<file path="config.mk">
export PLATFORM = ihp-sg13g2
export DESIGN_NAME = ex_mem_reg
export DESIGN_NICKNAME = d
export VERILOG_FILES = /design/src/rtl/ex_mem_reg.sv
export SDC_FILE = /design/constraint.sdc
export NUM_CORES = 1
export LEC_CHECK = 0
export ABC_AREA = 1
export BUFFER_PORTS_ARGS = -buffer_cell sg13g2_buf_2
export CAP_MARGIN = 0
export CORE_UTILIZATION = 45
export DETAILED_ROUTE_END_ITERATION = 8
export GPL_TIMING_DRIVEN = 0
export HOLD_SLACK_MARGIN = 0.02
export PLACE_DENSITY_LB_ADDON = 0.08
export SETUP_SLACK_MARGIN = 0.02
export SLEW_MARGIN = 0
export SYNTH_ARGS = -nofsm -noshare
export SYNTH_HDL_FRONTEND = slang
export SYNTH_SLANG_ARGS = --single-unit
</file>
<file path="constraint.sdc">
create_clock -name clk -period 2.51 [get_ports clk]
set_input_delay 0.1255 -clock clk [delete_from_list [all_inputs] [get_ports clk]]
set_output_delay 0.1255 -clock clk [all_outputs]
set_load 0.03 [all_outputs]
</file>
<file path="src/rtl/ex_mem_reg.sv">
// ex_mem_reg: EX/MEM pipeline register with store lane alignment and misaligned-access squash
module ex_mem_reg #(
  parameter int CNT_W = 16
) (
  input  logic             clk,
  input  logic             reset,
  input  logic             stall,
  input  logic             flush,
  input  logic             ex_valid,
  input  logic [31:0]      ex_aluresult,
  input  logic [31:0]      ex_writedata,
  input  logic [4:0]       ex_rd,
  input  logic [31:0]      ex_pcplus4,
  input  logic             ex_regwrite,
  input  logic [1:0]       ex_resultsrc,
  input  logic             ex_memwrite,
  input  logic             ex_memread,
  input  logic [2:0]       ex_funct3,
  output logic             mem_valid,
  output logic [31:0]      mem_aluresult,
  output logic [31:0]      mem_writedata,
  output logic [3:0]       mem_wbe,
  output logic             mem_memwrite,
  output logic [4:0]       mem_rd,
  output logic [31:0]      mem_pcplus4,
  output logic             mem_regwrite,
  output logic [1:0]       mem_resultsrc,
  output logic [2:0]       mem_funct3,
  output logic [1:0]       mem_byteoff,
  output logic             mem_misaligned,
  output logic [CNT_W-1:0] misaligned_count
);
  logic [1:0]  a;
  logic        smis, lmis, mis, we;
  logic [31:0] wdata;
  logic [3:0]  lanes;
  // Classify the access: illegal store sizes count as misaligned, odd load sizes never do
  always_comb begin
    a     = ex_aluresult[1:0];
    smis  = ex_funct3 == 3'b000 ? 1'b0 : ex_funct3 == 3'b001 ? a[0] : ex_funct3 == 3'b010 ? |a : 1'b1;
    lmis  = (ex_funct3 == 3'b001 || ex_funct3 == 3'b101) ? a[0] : ex_funct3 == 3'b010 ? |a : 1'b0;
    mis   = ex_valid & ((ex_memwrite & smis) | (ex_memread & lmis));
    we    = ex_valid & ex_memwrite & ~mis;
    lanes = ex_funct3 == 3'b000 ? 4'b0001 << a : ex_funct3 == 3'b001 ? (a[1] ? 4'b1100 : 4'b0011) : 4'b1111;
    wdata = !ex_memwrite ? ex_writedata :
            ex_funct3 == 3'b000 ? {4{ex_writedata[7:0]}} :
            ex_funct3 == 3'b001 ? {2{ex_writedata[15:0]}} : ex_writedata;
  end
  // Pipeline register: flush bubbles everything but the counter, stall holds, else capture
  always_ff @(posedge clk or posedge reset) begin
    if (reset) begin
      mem_valid        <= 1'b0;
      mem_aluresult    <= '0;
      mem_writedata    <= '0;
      mem_wbe          <= '0;
      mem_memwrite     <= 1'b0;
      mem_rd           <= '0;
      mem_pcplus4      <= '0;
      mem_regwrite     <= 1'b0;
      mem_resultsrc    <= '0;
      mem_funct3       <= '0;
      mem_byteoff      <= '0;
      mem_misaligned   <= 1'b0;
      misaligned_count <= '0;
    end else if (flush) begin
      mem_valid        <= 1'b0;
      mem_aluresult    <= '0;
      mem_writedata    <= '0;
      mem_wbe          <= '0;
      mem_memwrite     <= 1'b0;
      mem_rd           <= '0;
      mem_pcplus4      <= '0;
      mem_regwrite     <= 1'b0;
      mem_resultsrc    <= '0;
      mem_funct3       <= '0;
      mem_byteoff      <= '0;
      mem_misaligned   <= 1'b0;
    end else if (!stall) begin
      mem_valid        <= ex_valid;
      mem_aluresult    <= ex_aluresult;
      mem_writedata    <= wdata;
      mem_wbe          <= we ? lanes : 4'b0000;
      mem_memwrite     <= we;
      mem_rd           <= ex_rd;
      mem_pcplus4      <= ex_pcplus4;
      mem_regwrite     <= ex_regwrite & ex_valid & ~mis;
      mem_resultsrc    <= ex_resultsrc;
      mem_funct3       <= ex_funct3;
      mem_byteoff      <= a;
      mem_misaligned   <= mis;
      if (mis && !(&misaligned_count)) misaligned_count <= misaligned_count + CNT_W'(1);
    end
  end
endmodule

</file>
<file path="ihp-sg13g2_excerpts/config.mk">
# Some lines of ihp-sg13g2/config.mk
# A value set with ?= is a default, which the design's own settings replace.
export DONT_USE_CELLS += \
sg13g2_lgcp_1 \
sg13g2_sighold \
sg13g2_slgcp_1 \
sg13g2_dfrbp_2
export IO_PLACER_V ?= Metal2
export IO_PLACER_H ?= Metal3
export CORE_MARGIN ?= 17.5
export PLACE_DENSITY ?= 0.65
export MIN_ROUTING_LAYER    ?= Metal2
export MAX_ROUTING_LAYER    ?= Metal5
</file>
<file path="ihp-sg13g2_excerpts/tech.lef">
# Some lines of ihp-sg13g2/lef/sg13g2_tech.lef
LAYER Metal2
  TYPE ROUTING ;
  DIRECTION VERTICAL ;
  PITCH 0.48 ;
  WIDTH 0.20 ;
END Metal2
LAYER Metal3
  TYPE ROUTING ;
  DIRECTION HORIZONTAL ;
  PITCH 0.42 ;
  WIDTH 0.20 ;
END Metal3
LAYER Metal4
  TYPE ROUTING ;
  DIRECTION VERTICAL ;
  PITCH 0.48 ;
  WIDTH 0.20 ;
END Metal4
LAYER Metal5
  TYPE ROUTING ;
  DIRECTION HORIZONTAL ;
  PITCH 0.42 ;
  WIDTH 0.20 ;
END Metal5
# Some lines of ihp-sg13g2/lef/sg13g2_stdcell.lef
SITE CoreSite
  CLASS CORE ;
  SIZE 0.48 BY 3.78 ;
END CoreSite
</file>
<file path="ihp-sg13g2_excerpts/setRC.tcl">
# Some lines of ihp-sg13g2/setRC.tcl
# Resistance in kohm and capacitance in pF, per um of wire. Final timing uses extracted values instead.
set_layer_rc -layer Metal2 -resistance 2.53519E-03 -capacitance 1.69121E-04
set_layer_rc -layer Metal3 -resistance 1.54329E-03 -capacitance 1.82832E-04
set_layer_rc -layer Metal4 -resistance 6.31424E-04 -capacitance 1.66454E-04
set_layer_rc -layer Metal5 -resistance 6.84051E-04 -capacitance 8.57431E-05
set_wire_rc -signal -resistance 2.07259E-03 -capacitance 1.73072E-04
set_wire_rc -clock -resistance 2.48603E-03 -capacitance 1.44812E-04
</file>
<file path="ihp-sg13g2_excerpts/cells.lib">
/* Excerpt of the cell library that the flow read, with its values unchanged. Cells: for some kinds
   of gate, the type with the most total area after synthesis of run 1. Some cells of the worst
   setup path after layout of run 1 are included. Some of that path's arcs have their delay table,
   in full. Further tables are examples, with their first few index points only. Everything else is
   left out. */
/* ihp-sg13g2/lib/sg13g2_stdcell_typ_1p20V_25C.lib */
library (sg13g2_stdcell_typ_1p20V_25C) {
  delay_model : table_lookup;
  capacitive_load_unit (1,pf);
  leakage_power_unit : "1pW";
  time_unit : "1ns";
  voltage_unit : "1V";
  nom_temperature : 25;
  nom_voltage : 1.2;
  operating_conditions (sg13g2_stdcell_typ_1p20V_25C) {
    process : 1;
    temperature : 25;
    voltage : 1.2;
  }
  power_lut_template (POWER_7x7ds1) {
    variable_1 : input_transition_time;
    variable_2 : total_output_net_capacitance;
  }
  lu_table_template (TIMING_DELAY_7x7ds1) {
    variable_1 : input_net_transition;
    variable_2 : total_output_net_capacitance;
  }
  power_lut_template (passive_POWER_7x1ds1) {
    variable_1 : input_transition_time;
  }
  cell (sg13g2_buf_1) {
    area : 7.2576;
    pin (X) {
      direction : "output";
      function : "A";
      timing () {
        related_pin : "A";
        timing_sense : positive_unate;
        timing_type : combinational;
        cell_rise (TIMING_DELAY_7x7ds1) {
          index_1 ("0.0186, 0.0966, 0.174, 0.3294, 0.6408, 1.263, 2.5074");
          index_2 ("0.001, 0.0234, 0.039, 0.0648, 0.108, 0.18, 0.3");
          values ( \
            "0.0497009, 0.115315, 0.158891, 0.230819, 0.350969, 0.551218, 0.884669", \
            "0.0829743, 0.149228, 0.192875, 0.26469, 0.385024, 0.585176, 0.91895", \
            "0.103788, 0.170779, 0.214343, 0.286279, 0.406452, 0.606907, 0.940268", \
            "0.132908, 0.202704, 0.246186, 0.317797, 0.437829, 0.63809, 0.971759", \
            "0.172056, 0.249008, 0.292117, 0.363637, 0.483223, 0.683356, 1.01661", \
            "0.224761, 0.315172, 0.358203, 0.429152, 0.5489, 0.747993, 1.08054", \
            "0.295565, 0.406667, 0.45348, 0.525325, 0.64542, 0.845755, 1.1786" \
          );
        }
      }
    }
    pin (A) {
      direction : "input";
      capacitance : 0.00226339;
    }
  }
  cell (sg13g2_dfrbpq_1) {
    area : 48.9888;
    cell_leakage_power : 510.516;
    pin (Q) {
      direction : "output";
      function : "IQ";
    }
    pin (CLK) {
      direction : "input";
      capacitance : 0.00276968;
      internal_power () {
        rise_power (passive_POWER_7x1ds1) {
          index_1 ("0.0186, 0.0966, 0.174");
          values ( \
            "0.0110468, 0.0106605, 0.0106869" \
          );
        }
      }
    }
    pin (D) {
      direction : "input";
      capacitance : 0.00141962;
    }
    pin (RESET_B) {
      direction : "input";
      capacitance : 0.00508666;
    }
    ff (IQ,IQN) {
      clear : "RESET_B'";
      clocked_on : "CLK";
      next_state : "D";
    }
  }
  cell (sg13g2_nand2_1) {
    area : 7.2576;
    cell_leakage_power : 81.2456;
    pin (Y) {
      direction : "output";
      function : "!(A*B)";
    }
    pin (A) {
      direction : "input";
      capacitance : 0.00288593;
    }
    pin (B) {
      direction : "input";
      capacitance : 0.00297812;
    }
  }
  cell (sg13g2_nand3_1) {
    area : 9.072;
    pin (Y) {
      direction : "output";
      function : "!(A*B*C)";
      timing () {
        related_pin : "A";
        timing_sense : negative_unate;
        timing_type : combinational;
        cell_fall (TIMING_DELAY_7x7ds1) {
          index_1 ("0.0186, 0.0966, 0.174, 0.3294, 0.6408, 1.263, 2.5074");
          index_2 ("0.001, 0.0234, 0.039, 0.0648, 0.108, 0.18, 0.3");
          values ( \
            "0.0439296, 0.180243, 0.273306, 0.426913, 0.684112, 1.11264, 1.82685", \
            "0.0694206, 0.217081, 0.310674, 0.464647, 0.722055, 1.15111, 1.86538", \
            "0.0856332, 0.252329, 0.347774, 0.502035, 0.759518, 1.18809, 1.90242", \
            "0.108146, 0.311207, 0.416124, 0.575859, 0.834069, 1.2623, 1.97746", \
            "0.140848, 0.401689, 0.527262, 0.708536, 0.98259, 1.41476, 2.12781", \
            "0.187646, 0.531913, 0.692326, 0.915855, 1.23504, 1.70455, 2.43509", \
            "0.254861, 0.712685, 0.926169, 1.21319, 1.61689, 2.17871, 2.99382" \
          );
        }
      }
    }
    pin (A) {
      direction : "input";
      capacitance : 0.00287977;
    }
    pin (B) {
      direction : "input";
      capacitance : 0.00300949;
    }
    pin (C) {
      direction : "input";
      capacitance : 0.00297917;
    }
  }
  cell (sg13g2_o21ai_1) {
    area : 9.072;
    cell_leakage_power : 126.64;
    pin (Y) {
      direction : "output";
      function : "!((A1+A2)*B1)";
      internal_power () {
        related_pin : "B1";
        rise_power (POWER_7x7ds1) {
          index_1 ("0.0186, 0.0966");
          index_2 ("0.001, 0.0234");
          values ( \
            "0.00172614, 0.00224959", \
            "0.00156982, 0.00200902" \
          );
        }
      }
    }
    pin (A1) {
      direction : "input";
      capacitance : 0.00337155;
    }
    pin (A2) {
      direction : "input";
      capacitance : 0.0033406;
    }
    pin (B1) {
      direction : "input";
      capacitance : 0.00320963;
    }
  }
}
</file>
; The excerpt's cells in the synthesized netlist of run 1
[synth_cells_by_type]
columns = cell, n, area_um2
row1 = dfrbpq_1, 130, 6368.5
row2 = o21ai_1, 130, 1179.4
row3 = nand2_1, 125, 907.2
row4 = nand3_1, 31, 281.2
row5 = buf_1, 32, 232.2
row6 = other types (18), 221, 1700.1
row7 = all cells, 669, 10668.7

; Slew, load and delay along the final worst setup path of run 1
; Extracted parasitics: loads include the wires, and delays are computed at the effective capacitance, not at the whole load.
[layout_path_start]
kind = register -> register
launch_clk_at_ns = 0.3631
[layout_path_arcs]
columns = cell, pins, edge_in_out, wire_delay_in_ns, in_slew_ns, load_cap_pF, arc_delay_ns, t_out_ns
row1 = dfrbpq_1, CLK->Q, rise->rise, 0.0000, 0.0239, 0.0296, 0.2412, 0.6044
row2 = nand2_2, A->Y, rise->fall, 0.0004, 0.1258, 0.0140, 0.0901, 0.6948
row3 = nor3_2, C->Y, fall->rise, 0.0001, 0.0681, 0.0115, 0.1096, 0.8045
row4 = nand4_1, A->Y, rise->fall, 0.0001, 0.1100, 0.0191, 0.2387, 1.0433
row5 = nor3_2, C->Y, fall->rise, 0.0002, 0.2399, 0.0078, 0.1288, 1.1723
row6 = nand4_1, A->Y, rise->fall, 0.0001, 0.1136, 0.0193, 0.2420, 1.4144
row7 = nor3_2, C->Y, fall->rise, 0.0003, 0.2428, 0.0172, 0.1801, 1.5948
row8 = nand3_1, A->Y, rise->fall, 0.0002, 0.1646, 0.0047, 0.1106, 1.7056
row9 = buf_4, A->X, fall->fall, 0.0000, 0.0846, 0.0143, 0.1034, 1.8090
row10 = buf_1, A->X, fall->fall, 0.0000, 0.0276, 0.0414, 0.1519, 1.9609
row11 = nand2_2, A->Y, fall->rise, 0.0001, 0.1330, 0.0122, 0.0679, 2.0290
row12 = buf_8, A->X, rise->rise, 0.0002, 0.0532, 0.0245, 0.0817, 2.1108
row13 = buf_1, A->X, rise->rise, 0.0004, 0.0267, 0.0661, 0.2368, 2.3480
row14 = nand2_2, A->Y, rise->fall, 0.0022, 0.2729, 0.0073, 0.0940, 2.4442
row15 = nand2_2, A->Y, fall->rise, 0.0001, 0.0708, 0.0048, 0.0397, 2.4839
[layout_path_end]
arrival_time_ns = 2.4840
required_time_ns = 2.7569
path_slack_ns = 0.2730

==> impl_metrics.yaml, run 1 <==
outcome:
  status: "finished, violations left"
  violations: "max-fanout violations"
critical_path:
  endpoint: "misaligned_count[5]"
  path_buf_inv: 4
  reg2reg_depth: 14
  cp.depth: 14
  critPathLaunch: "misaligned_count[0]"
  arrival_ns: 2.48
  r2r-end: "misaligned_count[5]"
  cpLargestDelayFamily: "simple AND/OR/NAND/NOR gates"
  reg2reg_from: "misaligned_count[0]"
  critPathCaptureType: "register"
  cp_slowest_cell: "dfrbpq_1"
  cp.required_ns: 2.76
  critPathLaunchType: "register"
  critPathMaxStageDelay_ns: 0.24
  path_class: "reg2reg"
  worstPathCellList: "nand2_2 -> nor3_2 -> nand4_1 -> nor3_2 -> nand4_1 -> nor3_2 -> nand3_1 -> buf_4 -> buf_1 -> nand2_2 -> buf_8 -> buf_1 -> nand2_2 -> nand2_2"
  path_max_fanout: 8
  r2r_slack_ns: 0.27
  path_common_cell: "nand2_2"
cells_and_area:
  layout_commonest_cell: "buf_2"
  area_delta_synth_final_pct: 53.71
  diodes: 0
  instances_no_fill: 1116
  final_util_pct: 70.61
  final_cell_mix: "buf_2 (243), o21ai_1 (130), dfrbpq_1 (130), nand2_1 (125), inv_1 (119)"
  nFillCells: 1056
  drive_above_1_share_pct: 28.85
  nNetsFinal: 1230
clocking:
  cts.sinks: 130
  cts_max_path_buffers: 3
  clkSlewWorstSetupHoldPaths_ns: 0.02
  cts_resized: 0
  cts_tree: "done"
  numCtsBuffers: 49
  ctsHtreeMaxLevel: 5
  clkLatencyLatePin_ns: 0.36
  cts_root_buf: "buf_8"
synthesis:
  yosysSeqAreaShare_pct: 59.69
  netlist_instances: 669
  syn_nets: 783
  avgSynthCellArea_um2: 15.95
  yosys_warnings: 1
  ys_seq_elements: 130
  synthDistinctLibCells: 23
  syn_area_um2: 10670
floorplanning:
  core_um2: 23220
  taps: 0
  num_io_pins: 246
  rows: 40
  die_h_um: 189.0
  die_w_um: 189.0
  initial_core_util_pct: 45.94
  dieArea_um2: 35710
pwr:
  powerDensity_nw_per_um2: 383.6
  p_int_uw: 5120
  combPwrFrac_pct: 10.1
  clkPwrFrac_pct: 42.0
  p_leak_uw: 0.5784
  ir_drop_mv: 10.81
  p_sw_uw: 1171
  fin_total_pwr_uw: 6291
  p_seq_share_pct: 47.9
  netSwitchingFraction_pct: 18.61
placed_design:
  hpwl_mm: 22.43
  gp_congestion: 0.5709
  io_buffers: 243
  dp_cells: 966
detailed_routing:
  firstDrtPassIters: 4
  drc: 0
  post_drt_wl_per_cell_um: 27.63
  ant_nets: 0
  wl_metal4_um: 903
  vias_per_cell: 5.470
  drt-metal2-wl_mm: 16.67
  num_vias: 6105
  drt_iter0_drc: 305
  dr_wl_metal3_mm: 13.23
  drt-total-wl_mm: 30.83
timing:
  relSlewSlack_pct: 87.15
  worstMarginPinSlew_ns: 0.3223
  max_freq_mhz: 447.0
  rsz0062_at_grt: "no"
  holdWs_ns: 0.03456
  setup_tns_ns: 0
  finalClockSkew_ns: 0.001820
  setup_viol: 0
  finalHoldViolCount: 0
  drv_fanout: 1
  min_period_ns: 2.237
  drv_slew: 0
  post-route-period-util_pct: 89.13
flow_run:
  max-cap-violations: 0
global_routing:
  grt_pass1_vias: 6271
  grt_max_degree: 17
  antenna_found_initial: 0
  track_usage_pct: 11.43
  overflow: 0
  grt_pass1_wl_mm: 45.97
min_path:
  hold_path_class: "in2reg"
-- kinds of logic (layout without fill, tap and decap cells) --
family / Yosys count / count (layout) / share of synthesized area (%)
xor+xnor: 6 / 6 / 0.8163
flops: 130 / 130 / 59.69
compound gates: 149 / 149 / 12.84
buf+inv: 153 / 600 / 8.776
simple gates: 231 / 231 / 17.87
-- worst register-to-register path: cells and delay by family (launching register included) --
| kind | cells | stage delay (ns) |
|---|---|---|
| buf+inv | 4 | 0.57 |
| flops | 1 | 0.24 |
| simple gates | 10 | 1.31 |
-- cell type report --
cell class | instances | area [um^2] | share of cell area (%)
inverters | 118 | 644.1 | 3.928
clock inverters | 2 | 10.89 | 0.06639
repair buffers | 396 | 4213 | 25.69
multi-input cells | 386 | 3364 | 20.51
clock buffers | 49 | 1504 | 9.172
flip-flops and latches | 130 | 6369 | 38.84
plain buffers | 35 | 293.9 | 1.792
-- flip-flops by register name, summed over array words and instances, names as in the netlist --
name,flops
mem_writedata,32
mem_funct3,3
mem_aluresult,32
mem_valid,1
mem_wbe,4
mem_misaligned,1
mem_pcplus4,32
mem_resultsrc,2
mem_rd,5
misaligned_count,16
mem_memwrite,1
mem_regwrite,1
-- timing repair --
item,in CTS,in global routing
setup endpoints to repair,0,0
setup buffers,0,0
hold buffers,99,0
hold endpoints to repair,101,0
-- how the worst min path moves through the flow --
stage / startpoint / to / slack (ns) / cells after the start
3_3_place_gp: mem_writedata[24] / mem_writedata[24] / 0.28 / 2
5_1_grt: ex_writedata[5] / mem_writedata[5] / 0.03 / 4
3_5_place_dp: mem_writedata[27] / mem_writedata[27] / 0.28 / 2
2_1_floorplan: ex_aluresult[0] / mem_aluresult[0] / 0.22 / 2
6_report: ex_writedata[7] / mem_writedata[7] / 0.03 / 4
4_1_cts: ex_writedata[7] / mem_writedata[7] / 0.02 / 4
-- per-stage QoR --
stage,cell area (um^2),setup WS (ns)
floorplan,10670,0.8683
global placement,12880,0.5263
detailed placement,13270,0.2817
CTS,16400,0.2642
global route,16400,0.06192
finish,16400,0.2729
-- metal layers --
metal   part of all wire, %  global-route usage [%]
Metal2                   54                   30.04
Metal3                   43                   17.04
Metal5                0.097                       0
Metal4                  2.9                  0.1249
-- synthesized netlist by cell type --
library cell	instances	area share (%)
nor2_1	18	1.2
nor3_2	3	0.46
nand3b_1	1	0.12
xnor2_1	3	0.41
o21ai_1	130	11
dfrbpq_1	130	60
nand4_1	2	0.20
inv_1	118	6.0
nand2b_1	16	1.4
nand3_1	31	2.6
nor3_1	9	0.77
nor2_2	1	0.10
buf_1	32	2.2
xor2_1	3	0.41
a21oi_1	14	1.2
buf_4	1	0.14
nand2_2	22	2.2
nor2b_1	1	0.085
or2_1	1	0.085
nand2_1	125	8.5
buf_8	2	0.44
a21o_1	5	0.60
and2_1	1	0.085
-- power groups by stage --
stage | sequential [uW] | clock [uW] | combinational (uW)
6_report | 3010 | 2640 | 635
5_1_grt | 3020 | 2770 | 683
4_1_cts | 3010 | 2660 | 631
3_5_place_dp | 3030 | 0 | 533
3_3_place_gp | 3040 | 0 | 505
2_1_floorplan | 3150 | 0 | 164
Power figures use the tool's default switching activity.
==> run 2: changes to the inputs <==
clock period = 1.9 ns   (was 2.51 ns; I/O delays follow)
==> run 2 against run 1 <==
  * The run still ends with max-fanout violations unresolved
  * Routed wire length grew 3.3%
  * Maximum frequency is 26% higher
  * Critical path type unchanged
  * Sequential power rose by 32%
  * Via count is 4.0% higher
  * Largest power group unchanged
  * Global-route usage is 0.46 points higher
  * Sequential share of layout area decreased by 1.1 points
  * Non-clock buffer count up 49
  * Register-to-register slack worse by 0.15 ns
==> impl_metrics.yaml, run 2 (same netlist as run 1, synthesis figures left out) <==
detailed_routing:
  drt-total-wl_mm: 31.85
  post_drt_wl_per_cell_um: 27.34
  vias_per_cell: 5.452
  drc: 0
  ant_nets: 0
  num_vias: 6352
  drt_iter0_drc: 399
  firstDrtPassIters: 5
placed_design:
  gp_congestion: 0.5709
  place_ws_ns: -0.3283
  io_buffers: 243
  hpwl_mm: 22.43
  dpl-instance-area_um2: 13270
timing:
  relSlewSlack_pct: 86.67
  min_period_ns: 1.773
  max_freq_mhz: 563.9
  drv_fanout: 1
  holdWs_ns: 0.03409
  drv_slew: 0
  setup_viol: 0
  fin_ws_ns: 0.1265
  finalHoldViolCount: 0
  rsz0062_at_grt: "yes"
  finalClockSkew_ns: 0.004670
  post-route-period-util_pct: 93.34
  worstMarginPinSlew_ns: 0.3343
clocking:
  ctsHtreeMaxLevel: 5
  cts.sinks: 130
  cts_root_buf: "buf_8"
  cts_tree: "done"
  numCtsBuffers: 49
  clkSlewWorstSetupHoldPaths_ns: 0.02
  cts_max_path_buffers: 3
  clkLatencyLatePin_ns: 0.37
cells_and_area:
  final_util_pct: 72.72
  layout_commonest_cell: "buf_2"
  final_cell_mix: "buf_2 (245), o21ai_1 (130), dfrbpq_1 (127), nand2_1 (125), buf_1 (122)"
  diodes: 0
  top_regs: "mem_aluresult (32), mem_pcplus4 (32), mem_writedata (32)"
  area_delta_synth_final_pct: 58.30
  design_area_um2: 16890
  drive_above_1_share_pct: 28.93
  nNetsFinal: 1279
critical_path:
  worstPathCellList: "nand2_2 -> nor3_2 -> buf_1 -> nand4_1 -> buf_4 -> nor3_2 -> nand4_1 -> buf_2 -> nor3_2 -> nand3_1 -> buf_4 -> buf_4 -> nand2_2 -> buf_8 -> buf_8 -> nand2_2 -> nand2_2"
  path_max_fanout: 8
  critPathMaxStageDelay_ns: 0.19
  cpLargestDelayFamily: "simple AND/OR/NAND/NOR gates"
  cp.required_ns: 2.15
  path_common_cell: "nand2_2"
  critPathLaunchType: "register"
  path_buf_inv: 7
  cp_slowest_cell: "dfrbpq_2"
  path_class: "reg2reg"
  arrival_ns: 2.02
  critPathCaptureType: "register"
floorplanning:
  core_um2: 23220
  num_io_pins: 246
  initial_core_util_pct: 45.94
  die_h_um: 189.0
  dieArea_um2: 35710
  taps: 0
  rows: 40
  die_w_um: 189.0
outcome:
  status: "finished, violations left"
  violations: "max-fanout violations"
global_routing:
  track_usage_pct: 11.89
  grt_pass1_vias: 6538
  overflow: 0
  grt_max_degree: 17
  grt_pass1_wl_mm: 48.00
  antenna_found_initial: 0
flow_run:
  max-cap-violations: 0
pwr:
  ir_drop_mv: 14.35
  powerDensity_nw_per_um2: 497.2
  p_leak_uw: 0.5580
min_path:
  hold_path_class: "in2reg"
==> run 2: cell count changes in the layout (fill, tap and decap cells not counted), moves of 2 or more <==
cell and change:
buf_1 +36, dlygate4sd3_1 +7, buf_4 +3, dfrbpq_1 -3, dfrbpq_2 +3, buf_2 +2
inv_1 -2, inv_2 +2
==> run 2: final timing paths <==
| path | endpoint | startpoint | cells after the start | slack (ns) |
|---|---|---|---|---|
| worst min register to register | mem_writedata[25] | mem_writedata[25] | 2 | 0.29 |
| worst max-delay path | misaligned_count[5] | misaligned_count[1] | 17 | 0.13 |
| worst min-delay path | mem_writedata[29] | ex_writedata[29] | 4 | 0.03 |
| worst max register to register | misaligned_count[5] | misaligned_count[1] | 17 | 0.13 |
| max in group asynchronous | mem_pcplus4[22] | reset | 6 | 1.01 |
| min in group asynchronous | mem_writedata[4] | reset | 4 | 0.25 |
==> run 2: repair_timing <==
item,4_1_cts,5_1_grt
setup endpoints to repair,14,36
pin swaps,5,9
hold buffers,106,0
setup buffers,51,4
endpoints found under the hold margin,109,0
gates cloned,0,0
resized for setup,5,12
==> run 2: worst register-to-register path, stage by stage, from the launching register on <==
cell      delay, ns
dfrbpq_2       0.19
nand2_2        0.06
nor3_2         0.11
buf_1          0.09
nand4_1        0.10
buf_4          0.11
nor3_2         0.10
nand4_1        0.10
buf_2          0.11
nor3_2         0.09
nand3_1        0.09
buf_4          0.10
buf_4          0.10
nand2_2        0.05
buf_8          0.08
buf_8          0.09
nand2_2        0.06
nand2_2        0.03
==> run 2: per-stage QoR <==
step           TNS (ns)  std cells  power, uW
3_3_place_gp     -2.560        912       4679
2_1_floorplan         0        669       4379
4_1_cts               0       1173       8395
3_5_place_dp     -3.363        966       4709
5_1_grt               0       1165       8644
6_report              0       1165       8397
==> run 2: layer usage <==
metal	share of wire [%]	track usage (%)	routed length (um)	vias up
Metal5	0	0	0	-
Metal2	54	31.25	17290	2972
Metal4	3.6	0.4996	1131	0
Metal1	-	-	-	3204
Metal3	42	17.43	13430	176
==> run 2: report_power, final <==
group | internal (uW) | switching, uW
clock network | 2490 | 1010
logic | 400 | 516
registers | 3920 | 63.5
total | 6810 | 1590
==> run 2: area by class of cell <==
| type | instances | area, um^2 |
|---|---|---|
| Buffer | 35 | 293.9 |
| Clock buffer | 49 | 1504 |
| Clock inverter | 2 | 10.89 |
| Fill cell | 1016 | 6336 |
| Inverter | 118 | 647.7 |
| Multi-Input combinational cell | 386 | 3384 |
| Sequential cell | 130 | 6374 |
| Timing Repair Buffer | 445 | 4674 |
